==> config.mk <==
export PLATFORM = ihp-sg13g2
export DESIGN_NAME = freq_meter
export DESIGN_NICKNAME = d
export VERILOG_FILES = /design/src/rtl/freq_meter_pkg.sv /design/src/rtl/bin2bcd_seq.sv /design/src/rtl/freq_meter.sv
export SDC_FILE = /design/constraint.sdc
export NUM_CORES = 1
export LEC_CHECK = 0
export BUFFER_PORTS_ARGS = -buffer_cell sg13g2_buf_2
export CAP_MARGIN = 20
export CELL_PAD_IN_SITES_DETAIL_PLACEMENT = 1
export CELL_PAD_IN_SITES_GLOBAL_PLACEMENT = 1
export CORE_ASPECT_RATIO = 1.4
export CORE_MARGIN = 20
export CORE_UTILIZATION = 35
export DETAILED_ROUTE_END_ITERATION = 7
export PLACE_DENSITY = 0.68
export SYNTH_ARGS = -nofsm -noshare
export SYNTH_HDL_FRONTEND = slang
export SYNTH_HIERARCHICAL = 1
export SYNTH_SLANG_ARGS = --single-unit
export TNS_END_PERCENT = 30
==> constraint.sdc <==
create_clock -name CLK100MHZ -period 1.6 [get_ports CLK100MHZ]
set_input_delay 0.32 -clock CLK100MHZ [delete_from_list [all_inputs] [get_ports CLK100MHZ]]
set_output_delay 0.32 -clock CLK100MHZ [all_outputs]
set_load 0.02 [all_outputs]
==> src/rtl/freq_meter_pkg.sv <==
// Shared types and constants for the zero-crossing frequency meter.
//   fsm_state_e  : conversion FSM states
//   bcd_digit_t  : one packed BCD digit
//   MAX_DISPLAY  : largest value the four-digit display can show
//   BCD_DIGITS   : number of BCD digits produced
//   dd_adjust()  : double-dabble "add 3 if >= 5" step for one digit
package freq_meter_pkg;

    typedef enum logic [1:0] {
        StIdle,
        StScale,
        StConv,
        StPub
    } fsm_state_e;

    typedef logic [3:0] bcd_digit_t;

    localparam int unsigned MAX_DISPLAY = 9999;
    localparam int unsigned BCD_DIGITS  = 4;

    function automatic bcd_digit_t dd_adjust(input bcd_digit_t d);
        return (d >= 4'd5) ? d + 4'd3 : d;
    endfunction

endpackage

==> src/rtl/bin2bcd_seq.sv <==
// Sequential double-dabble binary-to-BCD converter.
// A start pulse loads i_bin and performs the first shift; each following
// cycle performs one more shift, BIN_W shifts in total. o_done is high for
// the single cycle in which o_bcd holds the finished result.
//   i_clk   : clock
//   i_rst   : synchronous active-high reset
//   i_start : load i_bin and begin conversion
//   i_bin   : binary input (must be <= MAX_DISPLAY)
//   o_done  : conversion finished, o_bcd valid this cycle
//   o_bcd   : BCD digits, digit 0 in bits [3:0]
module bin2bcd_seq
    import freq_meter_pkg::*;
#(
    parameter int unsigned BIN_W = 14
) (
    input  logic                    i_clk,
    input  logic                    i_rst,
    input  logic                    i_start,
    input  logic [BIN_W-1:0]        i_bin,
    output logic                    o_done,
    output logic [4*BCD_DIGITS-1:0] o_bcd
);

    localparam int unsigned BCD_W = 4 * BCD_DIGITS;
    localparam int unsigned CNT_W = $clog2(BIN_W + 1);

    logic [BIN_W-1:0] r_sr;
    logic [BCD_W-1:0] r_bcd;
    logic [CNT_W-1:0] r_cnt;
    logic             r_active;
    logic [BCD_W-1:0] w_adj;

    always_comb begin
        w_adj = '0;
        for (int i = 0; i < int'(BCD_DIGITS); i++) begin
            w_adj[4*i +: 4] = dd_adjust(r_bcd[4*i +: 4]);
        end
    end

    assign o_done = r_active && (r_cnt == CNT_W'(BIN_W));
    assign o_bcd  = r_bcd;

    always_ff @(posedge i_clk) begin
        if (i_rst) begin
            r_sr     <= '0;
            r_bcd    <= '0;
            r_cnt    <= '0;
            r_active <= 1'b0;
        end else if (i_start) begin
            // Adjusting an all-zero BCD field is a no-op, so the first shift
            // can be folded into the load.
            r_bcd    <= {{(BCD_W-1){1'b0}}, i_bin[BIN_W-1]};
            r_sr     <= i_bin << 1;
            r_cnt    <= CNT_W'(1);
            r_active <= 1'b1;
        end else if (r_active) begin
            if (o_done) begin
                r_active <= 1'b0;
            end else begin
                r_bcd <= {w_adj[BCD_W-2:0], r_sr[BIN_W-1]};
                r_sr  <= r_sr << 1;
                r_cnt <= r_cnt + CNT_W'(1);
            end
        end
    end

endmodule

==> src/rtl/freq_meter.sv <==
// Zero-crossing frequency meter. Decimates the mic sample bus with an
// internal strobe, counts hysteresis-qualified rising crossings over a gate
// window of GATE_SAMPLES samples, then scales, clamps to 9999, converts to
// BCD and publishes the result.
// Optional feature macro: FREQ_METER_AUTOTHRESH_EN
//   defined   : threshold adapts to the midpoint of each window's min/max
//   undefined : threshold is thr_in
// Ports:
//   CLK100MHZ   : system clock
//   reset       : synchronous active-high reset
//   mic_in      : sample bus, taken on the sample strobe only
//   thr_in      : fixed threshold (ignored when the macro is defined)
//   freq        : last published frequency
//   dig_0..3    : BCD ones/tens/hundreds/thousands
//   freq_valid  : one-cycle pulse on publish
//   overflow    : last published result was saturated
//   busy        : conversion in progress
//   thr_out     : threshold currently in use
module freq_meter
    import freq_meter_pkg::*;
#(
    parameter int unsigned SAMPLE_W     = 12,
    parameter int unsigned SAMPLE_DIV   = 5000,
    parameter int unsigned GATE_SAMPLES = 10000,
    parameter int unsigned SCALE        = 2,
    parameter int unsigned FREQ_OFFSET  = 0,
    parameter int unsigned HYST         = 64,
    parameter int unsigned THR_DEFAULT  = 2150,
    parameter int unsigned MIN_SWING    = 256,
    parameter int unsigned FREQ_W       = 14
) (
    input  logic                CLK100MHZ,
    input  logic                reset,
    input  logic [SAMPLE_W-1:0] mic_in,
    input  logic [SAMPLE_W-1:0] thr_in,
    output logic [FREQ_W-1:0]   freq,
    output bcd_digit_t          dig_0,
    output bcd_digit_t          dig_1,
    output bcd_digit_t          dig_2,
    output bcd_digit_t          dig_3,
    output logic                freq_valid,
    output logic                overflow,
    output logic                busy,
    output logic [SAMPLE_W-1:0] thr_out
);

    localparam int unsigned DIV_W  = $clog2(SAMPLE_DIV + 1);
    localparam int unsigned CNT_W  = $clog2(GATE_SAMPLES + 1);
    localparam int unsigned SMAX   = (1 << SAMPLE_W) - 1;

    if (SAMPLE_DIV * GATE_SAMPLES <= FREQ_W + 4) begin : g_bad_params
        $error("freq_meter: gate window shorter than conversion latency");
    end

    // Sample strobe
    logic [DIV_W-1:0] r_div;
    logic             w_strobe;

    assign w_strobe = (r_div == DIV_W'(SAMPLE_DIV - 1));

    always_ff @(posedge CLK100MHZ) begin
        if (reset || w_strobe) begin
            r_div <= '0;
        end else begin
            r_div <= r_div + DIV_W'(1);
        end
    end

    // Threshold selection
    logic [SAMPLE_W-1:0] w_thr;
    logic [CNT_W-1:0]    r_smp;
    logic                w_close;

    assign w_close = w_strobe && (r_smp == CNT_W'(GATE_SAMPLES - 1));

`ifdef FREQ_METER_AUTOTHRESH_EN
    logic [SAMPLE_W-1:0] r_thr;
    logic [SAMPLE_W-1:0] r_min;
    logic [SAMPLE_W-1:0] r_max;
    logic [SAMPLE_W-1:0] w_min_cur;
    logic [SAMPLE_W-1:0] w_max_cur;
    logic [SAMPLE_W:0]   w_sum;
    logic                w_unused_thr;

    // Running extremes including the current sample; the first sample of a
    // window re-seeds both.
    always_comb begin
        w_min_cur = r_min;
        w_max_cur = r_max;
        if (r_smp == '0 || mic_in < r_min) w_min_cur = mic_in;
        if (r_smp == '0 || mic_in > r_max) w_max_cur = mic_in;
    end

    assign w_sum        = {1'b0, w_max_cur} + {1'b0, w_min_cur};
    assign w_unused_thr = ^thr_in;

    always_ff @(posedge CLK100MHZ) begin
        if (reset) begin
            r_thr <= SAMPLE_W'(THR_DEFAULT);
            r_min <= '0;
            r_max <= '0;
        end else if (w_strobe) begin
            r_min <= w_min_cur;
            r_max <= w_max_cur;
            if (w_close && (32'(w_max_cur - w_min_cur) >= MIN_SWING)) begin
                r_thr <= w_sum[SAMPLE_W:1];
            end
        end
    end

    assign w_thr = r_thr;
`else
    logic [31:0] w_unused_cfg;

    assign w_unused_cfg = THR_DEFAULT ^ MIN_SWING;
    assign w_thr        = thr_in;
`endif

    assign thr_out = w_thr;

    // Hysteresis band, saturating at both rails
    logic [31:0]         w_hi_sum;
    logic [SAMPLE_W-1:0] w_thr_hi;
    logic [SAMPLE_W-1:0] w_thr_lo;

    assign w_hi_sum = 32'(w_thr) + HYST;
    assign w_thr_hi = (w_hi_sum > SMAX) ? {SAMPLE_W{1'b1}} : w_hi_sum[SAMPLE_W-1:0];
    assign w_thr_lo = (32'(w_thr) >= HYST) ? SAMPLE_W'(32'(w_thr) - HYST) : '0;

    // Crossing detector and gate
    logic             r_armed;
    logic [CNT_W-1:0] r_cnt;
    logic [CNT_W-1:0] r_snap;
    logic             w_cross;
    logic [CNT_W-1:0] w_cnt_next;

    assign w_cross    = r_armed && (mic_in >= w_thr_hi);
    assign w_cnt_next = (w_cross && !(&r_cnt)) ? r_cnt + CNT_W'(1) : r_cnt;

    always_ff @(posedge CLK100MHZ) begin
        if (reset) begin
            r_armed <= 1'b0;
            r_cnt   <= '0;
            r_smp   <= '0;
            r_snap  <= '0;
        end else if (w_strobe) begin
            if (w_cross) begin
                r_armed <= 1'b0;
            end else if (mic_in <= w_thr_lo) begin
                r_armed <= 1'b1;
            end
            if (w_close) begin
                // Snapshot includes a crossing on the closing sample itself.
                r_snap <= w_cnt_next;
                r_cnt  <= '0;
                r_smp  <= '0;
            end else begin
                r_cnt <= w_cnt_next;
                r_smp <= r_smp + CNT_W'(1);
            end
        end
    end

    // Scaling and clamp
    logic [31:0]       w_prod;
    logic [31:0]       w_res32;
    logic              w_ovf;
    logic [FREQ_W-1:0] w_result;

    assign w_prod   = 32'(r_snap) * SCALE;
    assign w_res32  = (w_prod != '0) ? w_prod + FREQ_OFFSET : w_prod;
    assign w_ovf    = (w_res32 > MAX_DISPLAY);
    assign w_result = w_ovf ? FREQ_W'(MAX_DISPLAY) : FREQ_W'(w_res32);

    // BCD conversion
    fsm_state_e                r_state;
    logic                      w_bcd_done;
    logic [4*BCD_DIGITS-1:0]   w_bcd;

    bin2bcd_seq #(
        .BIN_W (FREQ_W)
    ) u_bin2bcd (
        .i_clk   (CLK100MHZ),
        .i_rst   (reset),
        .i_start (r_state == StScale),
        .i_bin   (w_result),
        .o_done  (w_bcd_done),
        .o_bcd   (w_bcd)
    );

    // Conversion FSM with registered outputs
    logic [FREQ_W-1:0]       r_result;
    logic                    r_ovf_next;
    logic [FREQ_W-1:0]       r_freq;
    logic [4*BCD_DIGITS-1:0] r_dig;
    logic                    r_freq_valid;
    logic                    r_overflow;
    logic                    r_busy;

    always_ff @(posedge CLK100MHZ) begin
        if (reset) begin
            r_state      <= StIdle;
            r_result     <= '0;
            r_ovf_next   <= 1'b0;
            r_freq       <= '0;
            r_dig        <= '0;
            r_freq_valid <= 1'b0;
            r_overflow   <= 1'b0;
            r_busy       <= 1'b0;
        end else begin
            r_freq_valid <= 1'b0;
            case (r_state)
                StIdle: begin
                    if (w_close) begin
                        r_state <= StScale;
                        r_busy  <= 1'b1;
                    end
                end
                StScale: begin
                    r_result   <= w_result;
                    r_ovf_next <= w_ovf;
                    r_state    <= StConv;
                end
                StConv: begin
                    if (w_bcd_done) begin
                        r_freq       <= r_result;
                        r_dig        <= w_bcd;
                        r_overflow   <= r_ovf_next;
                        r_freq_valid <= 1'b1;
                        r_state      <= StPub;
                    end
                end
                StPub: begin
                    r_busy  <= 1'b0;
                    r_state <= StIdle;
                end
                default: begin
                    r_state <= StIdle;
                end
            endcase
        end
    end

    assign freq       = r_freq;
    assign dig_0      = r_dig[3:0];
    assign dig_1      = r_dig[7:4];
    assign dig_2      = r_dig[11:8];
    assign dig_3      = r_dig[15:12];
    assign freq_valid = r_freq_valid;
    assign overflow   = r_overflow;
    assign busy       = r_busy;

endmodule

# == Word level (Yosys, flattened, before mapping) ==
# Cells that the tools add are included.
# totals
reg_bits,140
latchBits,0
ram_bits,0
romBits,0
out_inout_bits,45
wordCells,99
memories,0
# op_classes
addsub,10
n_mul,0
div_mod_pow,0
order_cmp,9
eq_ne,9
shifts,0
mux,30
bitwise,2
reduce_logical,20
# op_table
operator,count
$mux 14,7
$add 14x1->14 const B,2
$mux 12,2
$ge 4x3->1 const B,4
$gt 15x14->1 const B,1
$eq 14x14->1 const B,1
$reduce_and 14->1,1
$reduce_and 2->1,7
$add 12x7->13 const B,1
$add 13x1->13 const B,1
$eq 13x13->1 const B,1
$gt 13x12->1 const B,1
$mux 1,13
$add 4x2->4 const B,3
$ge 12x12->1,1
$ge 12x7->1 const B,1
$le 12x12->1,1
$mux 4,3
$sub 12x7->12 const B,1
$pmux 2 s4,1
$reduce_bool 2->1,3
$add 4x1->4 const B,1
$eq 2x2->1 const B,2
$eq 4x4->1 const B,1
other kinds (13),20

# == Longest topological paths before layout ==
# Gate-level depths: netlist (run 1).
# logic_depth
word_depth,8
mapped_depth,12

# == Hierarchy ==
# Netlist (run 1), hierarchy kept.
# by_module_without_submodules
mod,instances,cells_per_inst,area_each_um2,seq_area_each_um2
freq_meter,1,765,11234.1,5094.8
bin2bcd_seq,1,212,3594.3,1665.6

# == Least setup slack after synthesis (run 1) ==
# OpenSTA, ideal clock, no wires.
# synth_path
kind,input -> register
startpoint,input port thr_in[6]
endpoint,register r_snap[6]
arrival_ns,1.530
required_time_ns,1.470
setup_slack_ns,-0.060
path_stages,12
n_path_buf,4
path_cell_list,buf_16 and4_2 nand2_1 a221oi_1 a21oi_1 nor3_2 buf_8 a21o_1 buf_4 buf_8 nor3_1 nor3_1
# synth_via
elab_chain_cells,7
# synth_lines
element,line,rtl
"start, declared",freq_meter.sv:35,"input logic [SAMPLE_W-1:0] thr_in,"
$add 12x7->13 *,freq_meter.sv:126,assign w_hi_sum = 32'(w_thr) + HYST;
$gt 13x12->1,freq_meter.sv:127,assign w_thr_hi = (w_hi_sum > SMAX) ? {SAMPLE_W{1'b1}} : w_hi_sum[SAMPLE_W-1:0];
$mux 12 *,freq_meter.sv:127,
$ge 12x12->1 *,freq_meter.sv:137,assign w_cross = r_armed && (mic_in >= w_thr_hi);
$logic_and 1x1->1 *,freq_meter.sv:137,
$logic_and 1x1->1 *,freq_meter.sv:138,assign w_cnt_next = (w_cross && !(&r_cnt)) ? r_cnt + CNT_W'(1) : r_cnt;
$mux 14 *,freq_meter.sv:138,
"end signal, assigned",freq_meter.sv:154,r_snap <= w_cnt_next;
"end, declared",freq_meter.sv:133,logic [CNT_W-1:0] r_snap;
# Every way passes the cells marked *; elsewhere a longest branch is shown, timed or not.
# A chain may end at the register's enable or synchronous reset.

==> results.toml, run 1 <==
[drt]
wl_metal4_microns = 602
drt-pass1-iter-count = 4
antenna_left = 0
drt_wl_total_microns = 29400
route.detailed.drc = 0
drt_iter0_markers = 311
via_per_inst = 5.40
metal3_wirelength_microns = 10800
metal2_length_microns = 18000
wl_per_cell_microns = 21.9
vias = 7266

[timing]
drv_fanout = 1
hold_ws_ps = 194
min_period_ps = 1490
setup_viol = 0
fin_ws_ps = 109
skew_ps = 7.53
min_period_over_period_pct = 93.2
clock.fmax_mhz = 671
worst_pin_slew_ps = 246
slew_headroom_pct = 90.2
timing_hold_violations_final = 0
drv_slew = 0

[cells_and_area]
layout-drive-gt1-share_pct = 15.3
area_growth_pct = 25.5
fill_cells = 2999
antenna_cells = 0
nNetsFinal = 1363

[min_path]
hold_class = "input port to register"

[clock_tree]
cts_max_level = 5
clkTransAtPathRegs_ps = 30
clk_latency_ps = 360
cts_hold_buf = 0
cts_root_buf = "buf_8"
cts_tree = "done"
clock_path_buffers = 3
cts_inserted_buffers = 49
clock_sinks = 138

[synthesis]
synth-simple-area-share_pct = 29.8
synth_comb_area_leader = "simple AND/OR/NAND/NOR gates"
synthMuxAreaShare_pct = 0.734
ys_seq_area_share_pct = 45.6
synth-warning-count = 4
postSynthAreaPerCell_sq_um = 15.2
yosys_register_bits = 138
synth_compound_area_share_pct = 12.4
synth_area_sq_um = 14800
synth-xor-area-share_pct = 3.33
synth_cells = 977
synth.distinct_cells = 39

[grt]
grt_usage_pct = 6.50
grt_pass1_wl_microns = 47500
grt_antenna_before_repair = 0
overflow = 0
grt_max_degree = 17
grt_pass1_vias = 7624

[die]
die_height_microns = 284
dieWidth_microns = 214
io_pins = 71
rows = 63
nWellTaps = 0
core_area_sq_um = 41400
die-area_sq_um = 60700
initial_utilization_pct = 35.8

[power]
swShare_pct = 16.2
internal_power_uw = 7820
switchingPower_uw = 1510
cellPowerDensity_nw_per_um2 = 502
seqPwrFrac_pct = 50.5
p_leak_uw = 1.38
max-vdd-ir-drop_uv = 10200
pwr-share-comb_pct = 4.0
clkPwrFrac_pct = 45.4

[critical_path]
startpoint_type = "register"
worstPathArrival_ps = 1730
worstSetupEndpointType = "register"
crit_type = "register to register"
worstPathRequired_ps = 1840
path_max_fanout = 8

[outcome]
violations = "max-fanout violations"
outcome = "finished, violations left"

[placed_design]
place_ws_ps = -190
finalWeightedCongestion = 0.522
port_buffers = 70
dp_hpwl_microns = 23200

[job]
cap_violations = 0
## placed cells by master (no fill, tap or decap), drive strengths merged, types with 24 or more instances in the layout
master,count
nand2b,28
a21oi,92
nand4,24
nor3,63
tiehi,138
nor4,28
nand3,28
nor2,120
nand2,129
inv,52
buf,299
o21ai,60
dfrbpq,138
## worst max-delay path: stages, from the launching register on
cell,delay (ps)
dfrbpq_1,200
inv_1,90
nor3_2,120
and2_1,120
and4_1,190
nand3_1,140
a21o_2,190
buf_4,110
nor4_1,150
nor3_1,70
## registers in the layout, summed over array words and instances (netlist names)
| register | flops |
|---|---|
| r_dig | 16 |
| u_bin2bcd/o_bcd | 16 |
| freq | 14 |
| r_cnt | 14 |
| r_result | 14 |
| r_smp | 14 |
| r_snap | 14 |
| r_div | 13 |
| u_bin2bcd/r_sr | 13 |
| u_bin2bcd/r_cnt | 4 |
| r_state | 2 |
| busy | 1 |
| freq_valid | 1 |
| r_armed | 1 |
| u_bin2bcd/r_active | 1 |
## power groups by stage
stage               sequential (uW)  clock [uW]  combinational (uW)
finish                         4720        4240                 377
global route                   4720        4480                 424
CTS                            4720        4310                 373
detailed placement             4760           0                 372
global placement               4760           0                 365
floorplan                      4750           0                 248
## through the flow
| step | util (%) | instances | setup TNS, ps | instance area (sq um) | total power (uW) |
|---|---|---|---|---|---|
| 6_report | 45.0 | 1345 | 0 | 18600 | 9340 |
| 5_1_grt | 45.0 | 1345 | -36.2 | 18600 | 9620 |
| 3_5_place_dp | 41.1 | 1284 | -4050 | 17000 | 5130 |
| 4_1_cts | 44.9 | 1343 | 0 | 18600 | 9400 |
| 3_3_place_gp | 41.1 | 1284 | -3230 | 17000 | 5120 |
| 2_1_floorplan | - | 1113 | -1.74 | 15800 | 5000 |
## cell usage after synthesis
master | count | share of area, %
dfrbpq_1 | 138 | 46
nand2_1 | 126 | 6.2
nor2_1 | 120 | 5.9
a21oi_1 | 90 | 5.5
o21ai_1 | 60 | 3.7
nor3_1 | 48 | 2.9
buf_1 | 47 | 2.3
inv_1 | 41 | 1.5
nand3_1 | 28 | 1.7
nand2b_1 | 27 | 1.7
nand4_1 | 24 | 1.8
and2_1 | 21 | 1.3
xnor2_1 | 21 | 2.1
a22oi_1 | 19 | 1.4
nor4_1 | 17 | 1.2
nor2b_1 | 15 | 0.92
nor3_2 | 15 | 1.7
xor2_1 | 13 | 1.3
or2_1 | 12 | 0.73
buf_8 | 11 | 1.7
nor4_2 | 11 | 1.6
a21o_1 | 10 | 0.86
a221oi_1 | 8 | 0.78
buf_2 | 7 | 0.43
buf_4 | 7 | 0.69
mux2_1 | 6 | 0.73
and3_1 | 5 | 0.43
or4_1 | 5 | 0.49
and4_1 | 4 | 0.39
buf_16 | 4 | 1.2
nand2_2 | 3 | 0.22
nand3b_1 | 3 | 0.26
or3_1 | 3 | 0.26
a21oi_2 | 2 | 0.20
tiehi | 2 | 0.098
and4_2 | 1 | 0.11
dlygate4sd1_1 | 1 | 0.098
inv_2 | 1 | 0.049
nand2b_2 | 1 | 0.098
## cell families after synthesis
kind of cell	Yosys count
other cells	2
flops	138
xor+xnor	34
mux	6
compound gates	189
simple gates	489
buf+inv	119
## routing by layer
metal	global-route usage, %	share of wire (%)
Metal3	8.74	37
Metal2	18.2	61
Metal4	0	2.0
Metal5	0	0
## final timing paths
check	slack, ps	cells after the start	end	start
max	110	9	r_snap[11]	r_cnt[0]
min	190	2	r_armed	reset
max reg2reg	110	9	r_snap[11]	r_cnt[0]
min reg2reg	290	2	freq[4]	r_result[4]
## area by class of cell
| cell class | instances | area, sq um | area share (%) |
|---|---|---|---|
| multi-input combinational | 718 | 6900 | 37.1 |
| sequential | 138 | 6760 | 36.3 |
| timing repair buffer | 250 | 2160 | 11.6 |
| clock buffer | 49 | 1500 | 8.08 |
| tie | 138 | 1000 | 5.38 |
| inverter | 42 | 230 | 1.24 |
| clock inverter | 10 | 54.4 | 0.292 |
## timing repair
action	4_1_cts	5_1_grt
setup buffers	0	2
hold endpoints to repair	0	0
endpoints found under the setup margin	0	31
resized for setup	0	6
Power figures use the tool's default switching activity.
==> inputs of run 2 (changes only) <==
--- a/config.mk
+++ b/config.mk
@@ -9,7 +9,7 @@
 export CAP_MARGIN = 20
 export CELL_PAD_IN_SITES_DETAIL_PLACEMENT = 1
 export CELL_PAD_IN_SITES_GLOBAL_PLACEMENT = 1
-export CORE_ASPECT_RATIO = 1.4
+export CORE_ASPECT_RATIO = 1.1
 export CORE_MARGIN = 20
 export CORE_UTILIZATION = 35
 export DETAILED_ROUTE_END_ITERATION = 7
==> run 2 against run 1 <==
Effect of this change: design area is 0.34% lower; the run still ends with max-fanout violations unresolved; fmax grew 0.50%; die area decreased by 0.36%; via count grew 1.4%; global-route usage rose by 0.15 points; non-clock buffer count fell by 8; flip-flop and latch count did not move.
==> results.toml, run 2 (synthesis results as in run 1) <==
[grt]
grt_antenna_before_repair = 0
grtUsagemetal4_pct = 0.0431
gr-max-usage-layer = "Metal2"
grt_pass1_wl_microns = 48400
globalRoutemetal2Util_pct = 17.1
grt_usage_pct = 6.65
overflow = 0
grt_max_degree = 17
grt_pass1_vias = 7837
grtUsagemetal3_pct = 10.1

[die]
core_area_sq_um = 41500
dieWidth_microns = 236
die_height_microns = 256
rows = 56
die-area_sq_um = 60500
initial_utilization_pct = 35.8
io_pins = 71
nWellTaps = 0

[timing]
slew_headroom_pct = 89.0
clock.fmax_mhz = 674
skew_ps = 7.89
drv_slew = 0
hold_ws_ps = 191
worst_pin_slew_ps = 277
drv_fanout = 1
min_period_over_period_pct = 92.7
timing_hold_violations_final = 0
min_period_ps = 1480
setup_viol = 0

[cells_and_area]
finalCoreUtilization_pct = 44.7
layout_common_cells = "138 x dfrbpq_1, 138 x tiehi, 134 x buf_1"
multiInputGateArea_sq_um = 6910
area_growth_pct = 25.1
layout-drive-gt1-share_pct = 14.9
nNetsFinal = 1355
instances_no_fill = 1337
antenna_cells = 0
fill_cells = 2958
regArea_sq_um = 6760

[min_path]
hold_class = "input port to register"
holdPathStages = 2
holdPathEnd = "r_smp[2]"
hp-start = "reset"

[critical_path]
worstPathArrival_ps = 1730
rrSetupSlack_ps = 130
worstReg2RegEnd = "r_snap[13]"
crit_type = "input port to register"
worstPathRequired_ps = 1850
rr_worst_depth = 9
worstSetupEndpointType = "register"
path_max_fanout = 8
r2r_start = "r_cnt[0]"
startpoint_type = "input port"

[clock_tree]
clock_sinks = 138
clock_path_buffers = 3
clkTransAtPathRegs_ps = 30
cts_root_buf = "buf_8"
cts_tree = "done"
cts_max_level = 5
cts_inserted_buffers = 49
cts_hold_buf = 0
clk_latency_ps = 370

[drt]
via_per_inst = 5.51
route.detailed.drc = 0
antenna_left = 0
vias = 7370
wl_per_cell_microns = 22.2
drt_wl_total_microns = 29700
drt-pass1-iter-count = 4
drt_iter0_markers = 273

[job]
cap_violations = 0

[power]
p_leak_uw = 1.40
cellPowerDensity_nw_per_um2 = 505
max-vdd-ir-drop_uv = 7860

[placed_design]
finalWeightedCongestion = 0.519
port_buffers = 70
dp_hpwl_microns = 22900
dp_cells = 1277

[outcome]
violations = "max-fanout violations"
outcome = "finished, violations left"
[run 2: cell types whose count changed in the layout (fill, tap and decap cells not counted), sizes merged]
cell	before	now
buf	299	291
[run 2: per-stage QoR]
| step | setup TNS (ps) | worst slack (ps) | power, uW | area, sq um |
|---|---|---|---|---|
| floorplan | -1.74 | -1.74 | 5000 | 15800 |
| global placement | -4390 | -184 | 5120 | 16900 |
| detailed placement | -5480 | -243 | 5130 | 16900 |
| CTS | 0 | 58.6 | 9430 | 18500 |
| global route | -159 | -31.5 | 9660 | 18600 |
| finish | 0 | 117 | 9360 | 18600 |
[run 2: report_power, final]
group	total [uW]	internal (uW)	switching, uW
registers	4720	4710	9.87
clock network	4270	2980	1280
logic	376	136	240
total	9360	7820	1530
[run 2: timing repair]
item | 4_1_cts | 5_1_grt
setup buffers | 0 | 1
setup endpoints to repair | 1 | 20
pin swaps | 0 | 3
resized for setup | 1 | 5
[run 2: worst max path at each step]
stage / from / to / slack [ps] / cells after the start
after floorplan: thr_in[6] / r_snap[6] / -2 / 12
after global placement: thr_in[8] / r_snap[13] / -180 / 11
after detailed placement: thr_in[7] / r_snap[13] / -240 / 11
after CTS: r_cnt[0] / r_snap[13] / 60 / 9
after global routing: r_div[8] / r_snap[8] / -30 / 9
final: thr_in[7] / r_snap[13] / 120 / 11
[run 2: metal layers]
metal | vias up | wire, microns
Metal2 | 3295 | 17000
Metal4 | 0 | 258
Metal1 | 4016 | -
Metal5 | - | 0
Metal3 | 59 | 12400
[run 2: area by class of cell]
class	instances	share of cell area, %
flip-flops and latches	138	36.4
clock inverters	10	0.293
repair buffers	242	11.3
inverters	42	1.24
multi-input cells	718	37.2
clock buffers	49	8.11
tie cells	138	5.40
[run 2: worst max-delay path, cell delays in order]
cell and delay, ps:
buf_2 110, buf_2 110, a22oi_1 80, nand3_1 140, a21oi_1 140, or4_1 160, nand3_1 160, a21o_2 200
buf_1 100, o21ai_1 100, nor2b_1 110
